<file path="src/rtl/urv_timer_cmp_pkg.sv">
// Shared definitions for the machine-timer compare unit: register map,
// CTRL bit positions and FSM state encodings.
package urv_timer_cmp_pkg;

  localparam logic [1:0] TIMER_CMP_LO = 2'd0;
  localparam logic [1:0] TIMER_CMP_HI = 2'd1;
  localparam logic [1:0] TIMER_CTRL   = 2'd2;
  localparam logic [1:0] TIMER_PERIOD = 2'd3;

  localparam int CTRL_ENABLE   = 0;
  localparam int CTRL_PERIODIC = 1;
  localparam int CTRL_PENDING  = 2;
  localparam int CTRL_OVERRUN  = 3;
  localparam int CTRL_STATE_LO = 4;

  typedef enum logic [1:0] {
    IDLE  = 2'd0,
    ARMED = 2'd1,
    FIRED = 2'd2
  } tmr_state_e;

endpackage

</file>
<file path="src/rtl/urv_timer_cmp.sv">
// Machine-timer compare unit: raises a level MTIP when the tick count reaches
// a programmable compare value, with one-shot and periodic auto-reload modes.
module urv_timer_cmp
  import urv_timer_cmp_pkg::*;
#(
  parameter int g_time_width   = 40,
  parameter int g_period_width = 32
) (
  input  logic                    clk_i,
  input  logic                    rst_i,
  input  logic [g_time_width-1:0] time_i,
  input  logic [1:0]              addr_i,
  input  logic [31:0]             wdata_i,
  input  logic                    we_i,
  input  logic                    re_i,
  output logic [31:0]             rdata_o,
  output logic                    irq_o
);

  localparam int HI_W = g_time_width - 32;

  tmr_state_e                state_q, state_d;
  logic [g_time_width-1:0]   cmp_q, cmp_d;
  logic [g_period_width-1:0] period_q, period_d;
  logic                      enable_q, enable_d;
  logic                      periodic_q, periodic_d;
  logic                      overrun_q, overrun_d;
  logic                      irq_q, irq_d;
  logic [31:0]               rdata_q, rdata_d;

  logic                      wr_lo, wr_hi, wr_ctrl, wr_period;
  logic                      w1c_pending, w1c_overrun;
  logic                      match, pending;
  logic [g_time_width-1:0]   period_ext, cmp_reload;
  logic [31:0]               period_rd, cmp_hi_rd;

  always_comb begin
    wr_lo       = we_i && (addr_i == TIMER_CMP_LO);
    wr_hi       = we_i && (addr_i == TIMER_CMP_HI);
    wr_ctrl     = we_i && (addr_i == TIMER_CTRL);
    wr_period   = we_i && (addr_i == TIMER_PERIOD);
    w1c_pending = wr_ctrl && wdata_i[CTRL_PENDING];
    w1c_overrun = wr_ctrl && wdata_i[CTRL_OVERRUN];
    pending     = (state_q == FIRED);
    match       = enable_q && (time_i >= cmp_q);

    // Reload wraps modulo 2^g_time_width on purpose; a wrapped compare value
    // is small, so the unit re-fires immediately.
    period_ext                     = '0;
    period_ext[g_period_width-1:0] = period_q;
    cmp_reload                     = cmp_q + period_ext;

    period_rd                      = '0;
    period_rd[g_period_width-1:0]  = period_q;
    cmp_hi_rd                      = '0;
    cmp_hi_rd[HI_W-1:0]            = cmp_q[g_time_width-1:32];
  end

  // Register file and FSM next state
  always_comb begin
    state_d    = state_q;
    cmp_d      = cmp_q;
    period_d   = period_q;
    enable_d   = enable_q;
    periodic_d = periodic_q;
    overrun_d  = overrun_q && !w1c_overrun;

    if (wr_lo)     cmp_d[31:0]              = wdata_i;
    if (wr_hi)     cmp_d[g_time_width-1:32] = wdata_i[HI_W-1:0];
    if (wr_period) period_d                 = wdata_i[g_period_width-1:0];
    if (wr_ctrl) begin
      enable_d   = wdata_i[CTRL_ENABLE];
      periodic_d = wdata_i[CTRL_PERIODIC];
    end

    // A compare-register write overrides any match or clear in the same cycle.
    if (wr_lo) begin
      state_d = IDLE;
    end else if (wr_hi) begin
      state_d = ARMED;
    end else begin
      unique case (state_q)
        ARMED: begin
          if (match) begin
            state_d = FIRED;
            if (periodic_q) cmp_d = cmp_reload;
          end
        end
        FIRED: begin
          if (w1c_pending) begin
            state_d = periodic_q ? ARMED : IDLE;
          end else if (periodic_q && match) begin
            overrun_d = 1'b1;
            cmp_d     = cmp_reload;
          end
        end
        default: state_d = state_q;
      endcase
    end

    irq_d = (state_d == FIRED);
  end

  // Read path, one cycle latency, holds between reads
  always_comb begin
    rdata_d = rdata_q;
    if (re_i) begin
      unique case (addr_i)
        TIMER_CMP_LO: rdata_d = cmp_q[31:0];
        TIMER_CMP_HI: rdata_d = cmp_hi_rd;
        TIMER_CTRL:   rdata_d = {26'b0, state_q, overrun_q, pending,
                                 periodic_q, enable_q};
        default:      rdata_d = period_rd;
      endcase
    end
  end

  always_ff @(posedge clk_i) begin
    if (rst_i) begin
      state_q    <= IDLE;
      cmp_q      <= '0;
      period_q   <= '0;
      enable_q   <= 1'b0;
      periodic_q <= 1'b0;
      overrun_q  <= 1'b0;
      irq_q      <= 1'b0;
      rdata_q    <= '0;
    end else begin
      state_q    <= state_d;
      cmp_q      <= cmp_d;
      period_q   <= period_d;
      enable_q   <= enable_d;
      periodic_q <= periodic_d;
      overrun_q  <= overrun_d;
      irq_q      <= irq_d;
      rdata_q    <= rdata_d;
    end
  end

  assign irq_o   = irq_q;
  assign rdata_o = rdata_q;

endmodule

</file>
<file path="config.mk">
export PLATFORM = ihp-sg13g2
export DESIGN_NAME = urv_timer_cmp
export DESIGN_NICKNAME = d
export VERILOG_FILES = /design/src/rtl/urv_timer_cmp_pkg.sv /design/src/rtl/urv_timer_cmp.sv
export SDC_FILE = /design/constraint.sdc
export NUM_CORES = 1
export LEC_CHECK = 0
export BUFFER_PORTS_ARGS = -buffer_cell sg13g2_buf_2
export CORE_MARGIN = 20
export CORE_UTILIZATION = 50
export CTS_BUF_LIST = sg13g2_buf_16
export DETAILED_ROUTE_END_ITERATION = 10
export PLACE_DENSITY = 0.78
export REMOVE_ABC_BUFFERS = 1
export SETUP_SLACK_MARGIN = 0.4
export SKIP_CTS_REPAIR_TIMING = 1
export SKIP_LAST_GASP = 1
export SLEW_MARGIN = 20
export SYNTH_ARGS = -nofsm -noshare
export SYNTH_HDL_FRONTEND = slang
export SYNTH_SLANG_ARGS = --single-unit
</file>
<file path="constraint.sdc">
create_clock -name clk_i -period 2.87 [get_ports clk_i]
set_input_delay 0.4305 -clock clk_i [delete_from_list [all_inputs] [get_ports clk_i]]
set_output_delay 0.4305 -clock clk_i [all_outputs]
set_load 0.02 [all_outputs]
</file>
==> out/qor.txt, run 1 <==
R2r startpoint: period_q[3]
Top Ports: 111
Tap cell count: 0
Routed len/inst: 26.6 µm
DIE HEIGHT: 220 µm
Setup ws final: 537 ps
Dpl hpwl: 31.2 mm
Startpoint types: flip-flop
# nets final: 1536
Number of max-cap violations: 0
Setup-failing EPs final: 0
WL Metal2: 19.4 mm
Gpl congestion: 0.509
Place WS: 203 ps
Failing checks: max-fanout violations
Synth area leaders: dfrbpq_1, nand2_1, o21ai_1
Yosys top cell by area: dfrbpq_1
Area Growth Syn to Fin: 13.7%
Slew Viols, Final: 0
CP dominant cell by count: a221oi_1
Share of the synthesized area in the top cell type: 33.3%
Number of core rows: 46
Initial DRC Count: 597
Hold Startpoint: rdata_o[24]
Syn_area_per_cell: 13.2 µm²
H-tree lvl count: 4
Critical Path AT: 2430 ps
Via count: 9156
Total number of yosys warnings: 1
GRT Total Usage: 10.6%
Area occupied by multi-input gates: 9300 µm²
CP startpoint: period_q[3]
Antenna diodes: 0
Hold Crit Class: reg -> reg
Largest stage delay, worst path: 290 ps
Root Buffer: buf_16
Clk slew on worst S/H paths: 30 ps
Commonest non-fill, non-tap cell in the layout: nand2_1
Die ar.: 48400 µm²
Die W: 220 µm
Leak pwr: 866 nW
Critical path class: reg -> reg
TritonCTS clock tree: built
CP top delay family: compound AO/OA/AOI/OAI gates
GRT overflow: 0
First-pass GRT wire length: 59.3 mm
Via count of the first global-routing pass: 8920
Buffers on Ports: 110
Share of cells above drive strength 1: 10.6%
Worst-path fanout max: 8
VDD IR-drop max: 5970 µV
CTS Buf Count: 17
Drt pass-1 iters: 5
Core box area: 31200 µm²
Status: complete, but fails checks
Via density: 6.28
Period utilization: 81.3%
Max-fanout violation count: 1
CP Cell Sequence: nand2_1, a221oi_1, nor4_2, a221oi_1, buf_2, o21ai_1, or3_1, and3_1, a221oi_1, buf_2, nand3_1, a221oi_1, a21oi_1
Critical Path Sink Type: flip-flop
Sink Count: 110
Metal3 Wirelength: 17.2 mm
Post-synthesis sequential area ratio: 33.3%
Fillers: 1808
Starting Density: 51.9%
Final wirelength: 38.8 mm
CP bufs+invs: 2
Worst slew pin tran: 404 ps
Syn Std Cell Area: 16200 µm²
Clock Tree Buf Depth: 2
ANT nets after route: 0
Clock latency on the worst-skew pair: 230 ps
Crit-path slowest cell: dfrbpq_1
Final hold violations: 0
Worst Path Required: 2970 ps
DRC Markers: 0
Power Density: 213 nW/µm²
Min Tclk post-route: 2330 ps
Metal4 routed WL: 2.11 mm
RSZ-0062 raised after global routing: false
Sequential cell area: 5390 µm²
Most frequent cells in the layout: nand2_1, buf_2, o21ai_1
Largest net degree at the start of global routing: 17
Library cells used by synthesis: 37
Cell count after synthesis: 1232
Clk_skew: 13.1 ps
Fmax: 0.429 GHz
Initial antenna violation count: 0
Max_slew headroom: 83.9%
TNS Setup: 0 ps
FF+latch count, synth: 110
report_power, final:
part	total (mW)	switching, mW	internal [mW]
clock network	1.32	0.459	0.857
registers	2.19	0.0448	2.15
logic	0.423	0.256	0.167
flip-flops by register name, summed over array words and instances, names as in the netlist:
name,count
cmp_q,40
enable_q,1
irq_o,1
overrun_q,1
period_q,32
periodic_q,1
rdata_o,32
state_q,2
cells by family after synthesis:
kind of cell / count (synthesis) / share of synthesized area [%]
buf+inv: 176 / 9.56
other cells: 1 / 0.0448
simple gates: 506 / 26.4
flops: 110 / 33.3
compound gates: 362 / 22.7
xor+xnor: 61 / 5.46
mux: 16 / 2.53
through the flow:
stage | utilization, % | cell area [µm²] | total power, mW | std cells | hold slack, ps
after CTS | 58.4 | 18200 | 3.93 | 1440 | 320
after global placement | 55.9 | 17500 | 2.61 | 1421 | 296
after global routing | 59.1 | 18400 | 4.04 | 1458 | 329
after floorplan | - | 15700 | 2.43 | 1204 | 274
after detailed placement | 55.9 | 17500 | 2.62 | 1421 | 308
final | 59.1 | 18400 | 3.93 | 1458 | 317
worst register-to-register path, stage delays in order (launching register included):
cell,delay [ps]
dfrbpq_1,290
nand2_1,90
a221oi_1,220
nor4_2,110
a221oi_1,150
buf_2,140
o21ai_1,120
or3_1,170
and3_1,140
a221oi_1,230
buf_2,170
nand3_1,110
a221oi_1,180
a21oi_1,90
area by class of cell:
cell class	count	area share, %
clock inverters	2	0.0590
clock buffers	17	4.18
inverters	39	1.15
multi-input cells	945	50.4
flip-flops and latches	110	29.3
repair buffers	235	10.6
tie cells	110	4.33
cells in the mapped netlist:
cell and number:
nor4_1 9, dfrbpq_1 110, a21oi_2 1, or2_2 1
nand4_1 13, or4_1 4, o21ai_1 119, nand3_1 26
or2_1 29, buf_4 12, xnor2_1 34, buf_2 12
and2_1 19, nor3_1 26, a21o_1 29, nand3b_1 7
buf_1 100, and3_1 6, a21oi_1 99, nor2_2 1
buf_16 1, inv_1 39, a221oi_1 23, nand2_1 154
nor2_1 116, nor2b_1 45, nand2b_1 40, tiehi 1
nor4_2 3, xor2_1 27, buf_8 12, or3_2 1
mux4_1 6, a22oi_1 91, and4_1 3, or3_1 3
mux2_1 10
final timing paths:
check                              endpoint  slack [ps]  cells past startpoint
worst max-delay path              cmp_q[38]         540                     13
worst max register to register    cmp_q[38]         540                     13
worst min-delay path            rdata_o[24]         320                      2
worst min register to register  rdata_o[24]         320                      2
layer usage:
metal | global-route usage [%] | vias to the layer above | share of wire, %
Metal1 | - | 4673 | -
Metal2 | 26.1 | 4109 | 50
Metal3 | 16.8 | 365 | 44
Metal4 | 0.522 | 9 | 5.4
Metal5 | 0 | - | 0.19
No activity file was read; power rests on OpenSTA's default activity.
==> run 2: changes to the inputs <==
==> constraint.sdc (replaced) <==
create_clock -name clk_i -period 2.2 [get_ports clk_i]
set_input_delay 0.33 -clock clk_i [delete_from_list [all_inputs] [get_ports clk_i]]
set_output_delay 0.33 -clock clk_i [all_outputs]
set_load 0.02 [all_outputs]
==> out/qor.txt, run 2 (synthesis gave the netlist of run 1 again) <==
Most frequent cells in the layout: buf_1, nand2_1, buf_2
CTS Buf Count: 17 (unchanged)
Antenna diodes: 0 (unchanged)
First-pass GRT wire length: 61.7 mm (+4.0%)
Slew Viols, Final: 0 (unchanged)
Area occupied by multi-input gates: 9440 µm² (+1.5%)
Via count: 9685 (+5.8%)
R2r startpoint: cmp_q[1]
TritonCTS clock tree: built
Drt pass-1 iters: 4 (-1)
Clock Tree Buf Depth: 2 (unchanged)
Initial DRC Count: 747 (+25%)
CP startpoint: cmp_q[1]
Worst Reg2Reg Path Length in Cells: 13 (unchanged)
Hold Crit Class: in -> reg
Share of cells above drive strength 1: 14.9% (+4.3 points)
Critical Path AT: 2210 ps (-220 ps)
Commonest non-fill, non-tap cell in the layout: buf_1
Core Util, Final: 62.3% (+3.3 points)
Crit-path slowest cell: dfrbpq_2
Final hold violations: 0 (unchanged)
Min Tclk post-route: 2120 ps (-215 ps)
Core box area: 31200 µm² (unchanged)
Fmax: 0.472 GHz (+10%)
Final wirelength: 41.1 mm (+6.0%)
Largest net degree at the start of global routing: 17 (unchanged)
Root Buffer: buf_16
Clk_skew: 5.60 ps (-7.53 ps)
Hold Startpoint: wdata_i[29]
Metal3 Wirelength: 18.4 mm (+6.8%)
Via density: 6.30 (+0.28%)
Sequential cell area: 5430 µm² (+0.74%)
Number of core rows: 46 (unchanged)
Leak pwr: 824 nW (-4.9%)
CP dominant cell by count: a221oi_1
# nets final: 1616 (+5.2%)
Largest Register: cmp_q
Status: complete, but fails checks
Worst-path fanout max: 8 (unchanged)
Sink Count: 110 (unchanged)
ANT nets after route: 0 (unchanged)
Critical path class: reg -> reg
Dpl hpwl: 32.6 mm (+4.5%)
Startpoint types: flip-flop
WL Metal2: 19.8 mm (+2.2%)
Number of max-cap violations: 0 (unchanged)
RSZ-0062 raised after global routing: true
Buffers on Ports: 110 (unchanged)
Worst R2R End: cmp_q[35]
Worst slew pin tran: 437 ps (+32.4 ps)
R2r setup slk: 80 ps (-450 ps)
Max reg flops: 40 (unchanged)
Area Growth Syn to Fin: 20.0%
Critical Path Sink Type: flip-flop
GRT Total Usage: 11.0% (+0.39 points)
CP Cell Sequence: a22oi_1, a221oi_1, nor4_2, a221oi_1, o21ai_1, or3_1, and3_1, a221oi_1, buf_4, buf_2, and2_1, a22oi_1, a21oi_1
Max-fanout violation count: 1 (unchanged)
Largest stage delay, worst path: 210 ps (-80 ps)
VDD IR-drop max: 6160 µV (+3.3%)
DIE HEIGHT: 220 µm (unchanged)
Via count of the first global-routing pass: 9318 (+4.5%)
Initial antenna violation count: 0 (unchanged)
Starting Density: 51.9% (unchanged)
Failing checks: max-fanout violations
Power Density: 267 nW/µm² (+25%)
Routed len/inst: 26.8 µm (+0.46%)
Worst hold endpoint: period_q[29]
Clock latency on the worst-skew pair: 220 ps (about the same)
Period utilization: 96.3% (+15 points)
Power Total: 5.19 mW (+32%)
Top Ports: 111 (unchanged)
Die ar.: 48400 µm² (unchanged)
Tap cell count: 0 (unchanged)
Fillers: 1747 (-3.4%)
DRC Markers: 0 (unchanged)
Cells on Worst Hold Path: 3 (+1)
GRT overflow: 0 (unchanged)
H-tree lvl count: 4 (unchanged)
Gpl congestion: 0.523 (+2.8%)
Max_slew headroom: 82.6% (-1.3 points)
Metal4 routed WL: 2.87 mm (+36%)
Die W: 220 µm (unchanged)
Clk slew on worst S/H paths: 30 ps (about the same)
Setup-failing EPs final: 0 (unchanged)
Worst Path Required: 2290 ps (-680 ps)
run 2: cell count changes in the layout (fill, tap and decap cells not counted), sizes merged:
| cell | previous run | this run |
|---|---|---|
| buf | 252 | 332 |
run 2: worst max-delay path by stage:
stage                     cells after the start   endpoint  slack [ps]
after global placement                       14  cmp_q[38]           5
final                                        13  cmp_q[35]          80
after floorplan                               9  cmp_q[23]        -380
after global routing                         12  cmp_q[38]         -60
after CTS                                    14  cmp_q[35]           9
after detailed placement                     14  cmp_q[38]        -100
run 2: per-stage QoR:
stage / instance area [µm²] / setup TNS (ps) / setup WS [ps] / instances / hold WS (ps)
final: 19500 / 0 / 81.6 / 1538 / 292
after global routing: 19500 / -121 / -61.2 / 1538 / 270
after CTS: 18700 / 0 / 8.57 / 1493 / 259
after detailed placement: 17900 / -667 / -103 / 1474 / 309
after global placement: 17900 / 0 / 5.07 / 1474 / 299
after floorplan: 15700 / -4130 / -377 / 1204 / 274
run 2: where the power goes:
part / switching (mW) / internal [mW] / total [mW]
registers: 0.0497 / 2.80 / 2.85
logic: 0.363 / 0.244 / 0.608
clock network: 0.609 / 1.12 / 1.73
run 2: layer usage:
metal | vias up | track usage (%) | share of wire [%]
Metal1 | 4833 | - | -
Metal2 | 4356 | 26.5 | 48
Metal3 | 491 | 17.8 | 45
Metal4 | 5 | 0.623 | 7.0
Metal5 | - | 0 | 0.080
run 2: area by class of cell:
class | count | area share (%)
Multi-Input combinational cell | 945 | 48.5
Timing Repair Buffer | 315 | 14.3
Inverter | 39 | 1.10
Clock buffer | 17 | 3.96
Sequential cell | 110 | 27.9
Tie cell | 110 | 4.10
Clock inverter | 2 | 0.0560
run 2: worst max-delay path, delay by kind of cell (launching register included):
family                 cells  cell delay [ps]
DFF                        1              210
and+or+nand+nor            4              480
AOI/OAI and AO/OA          7             1020
buffers and inverters      2              290
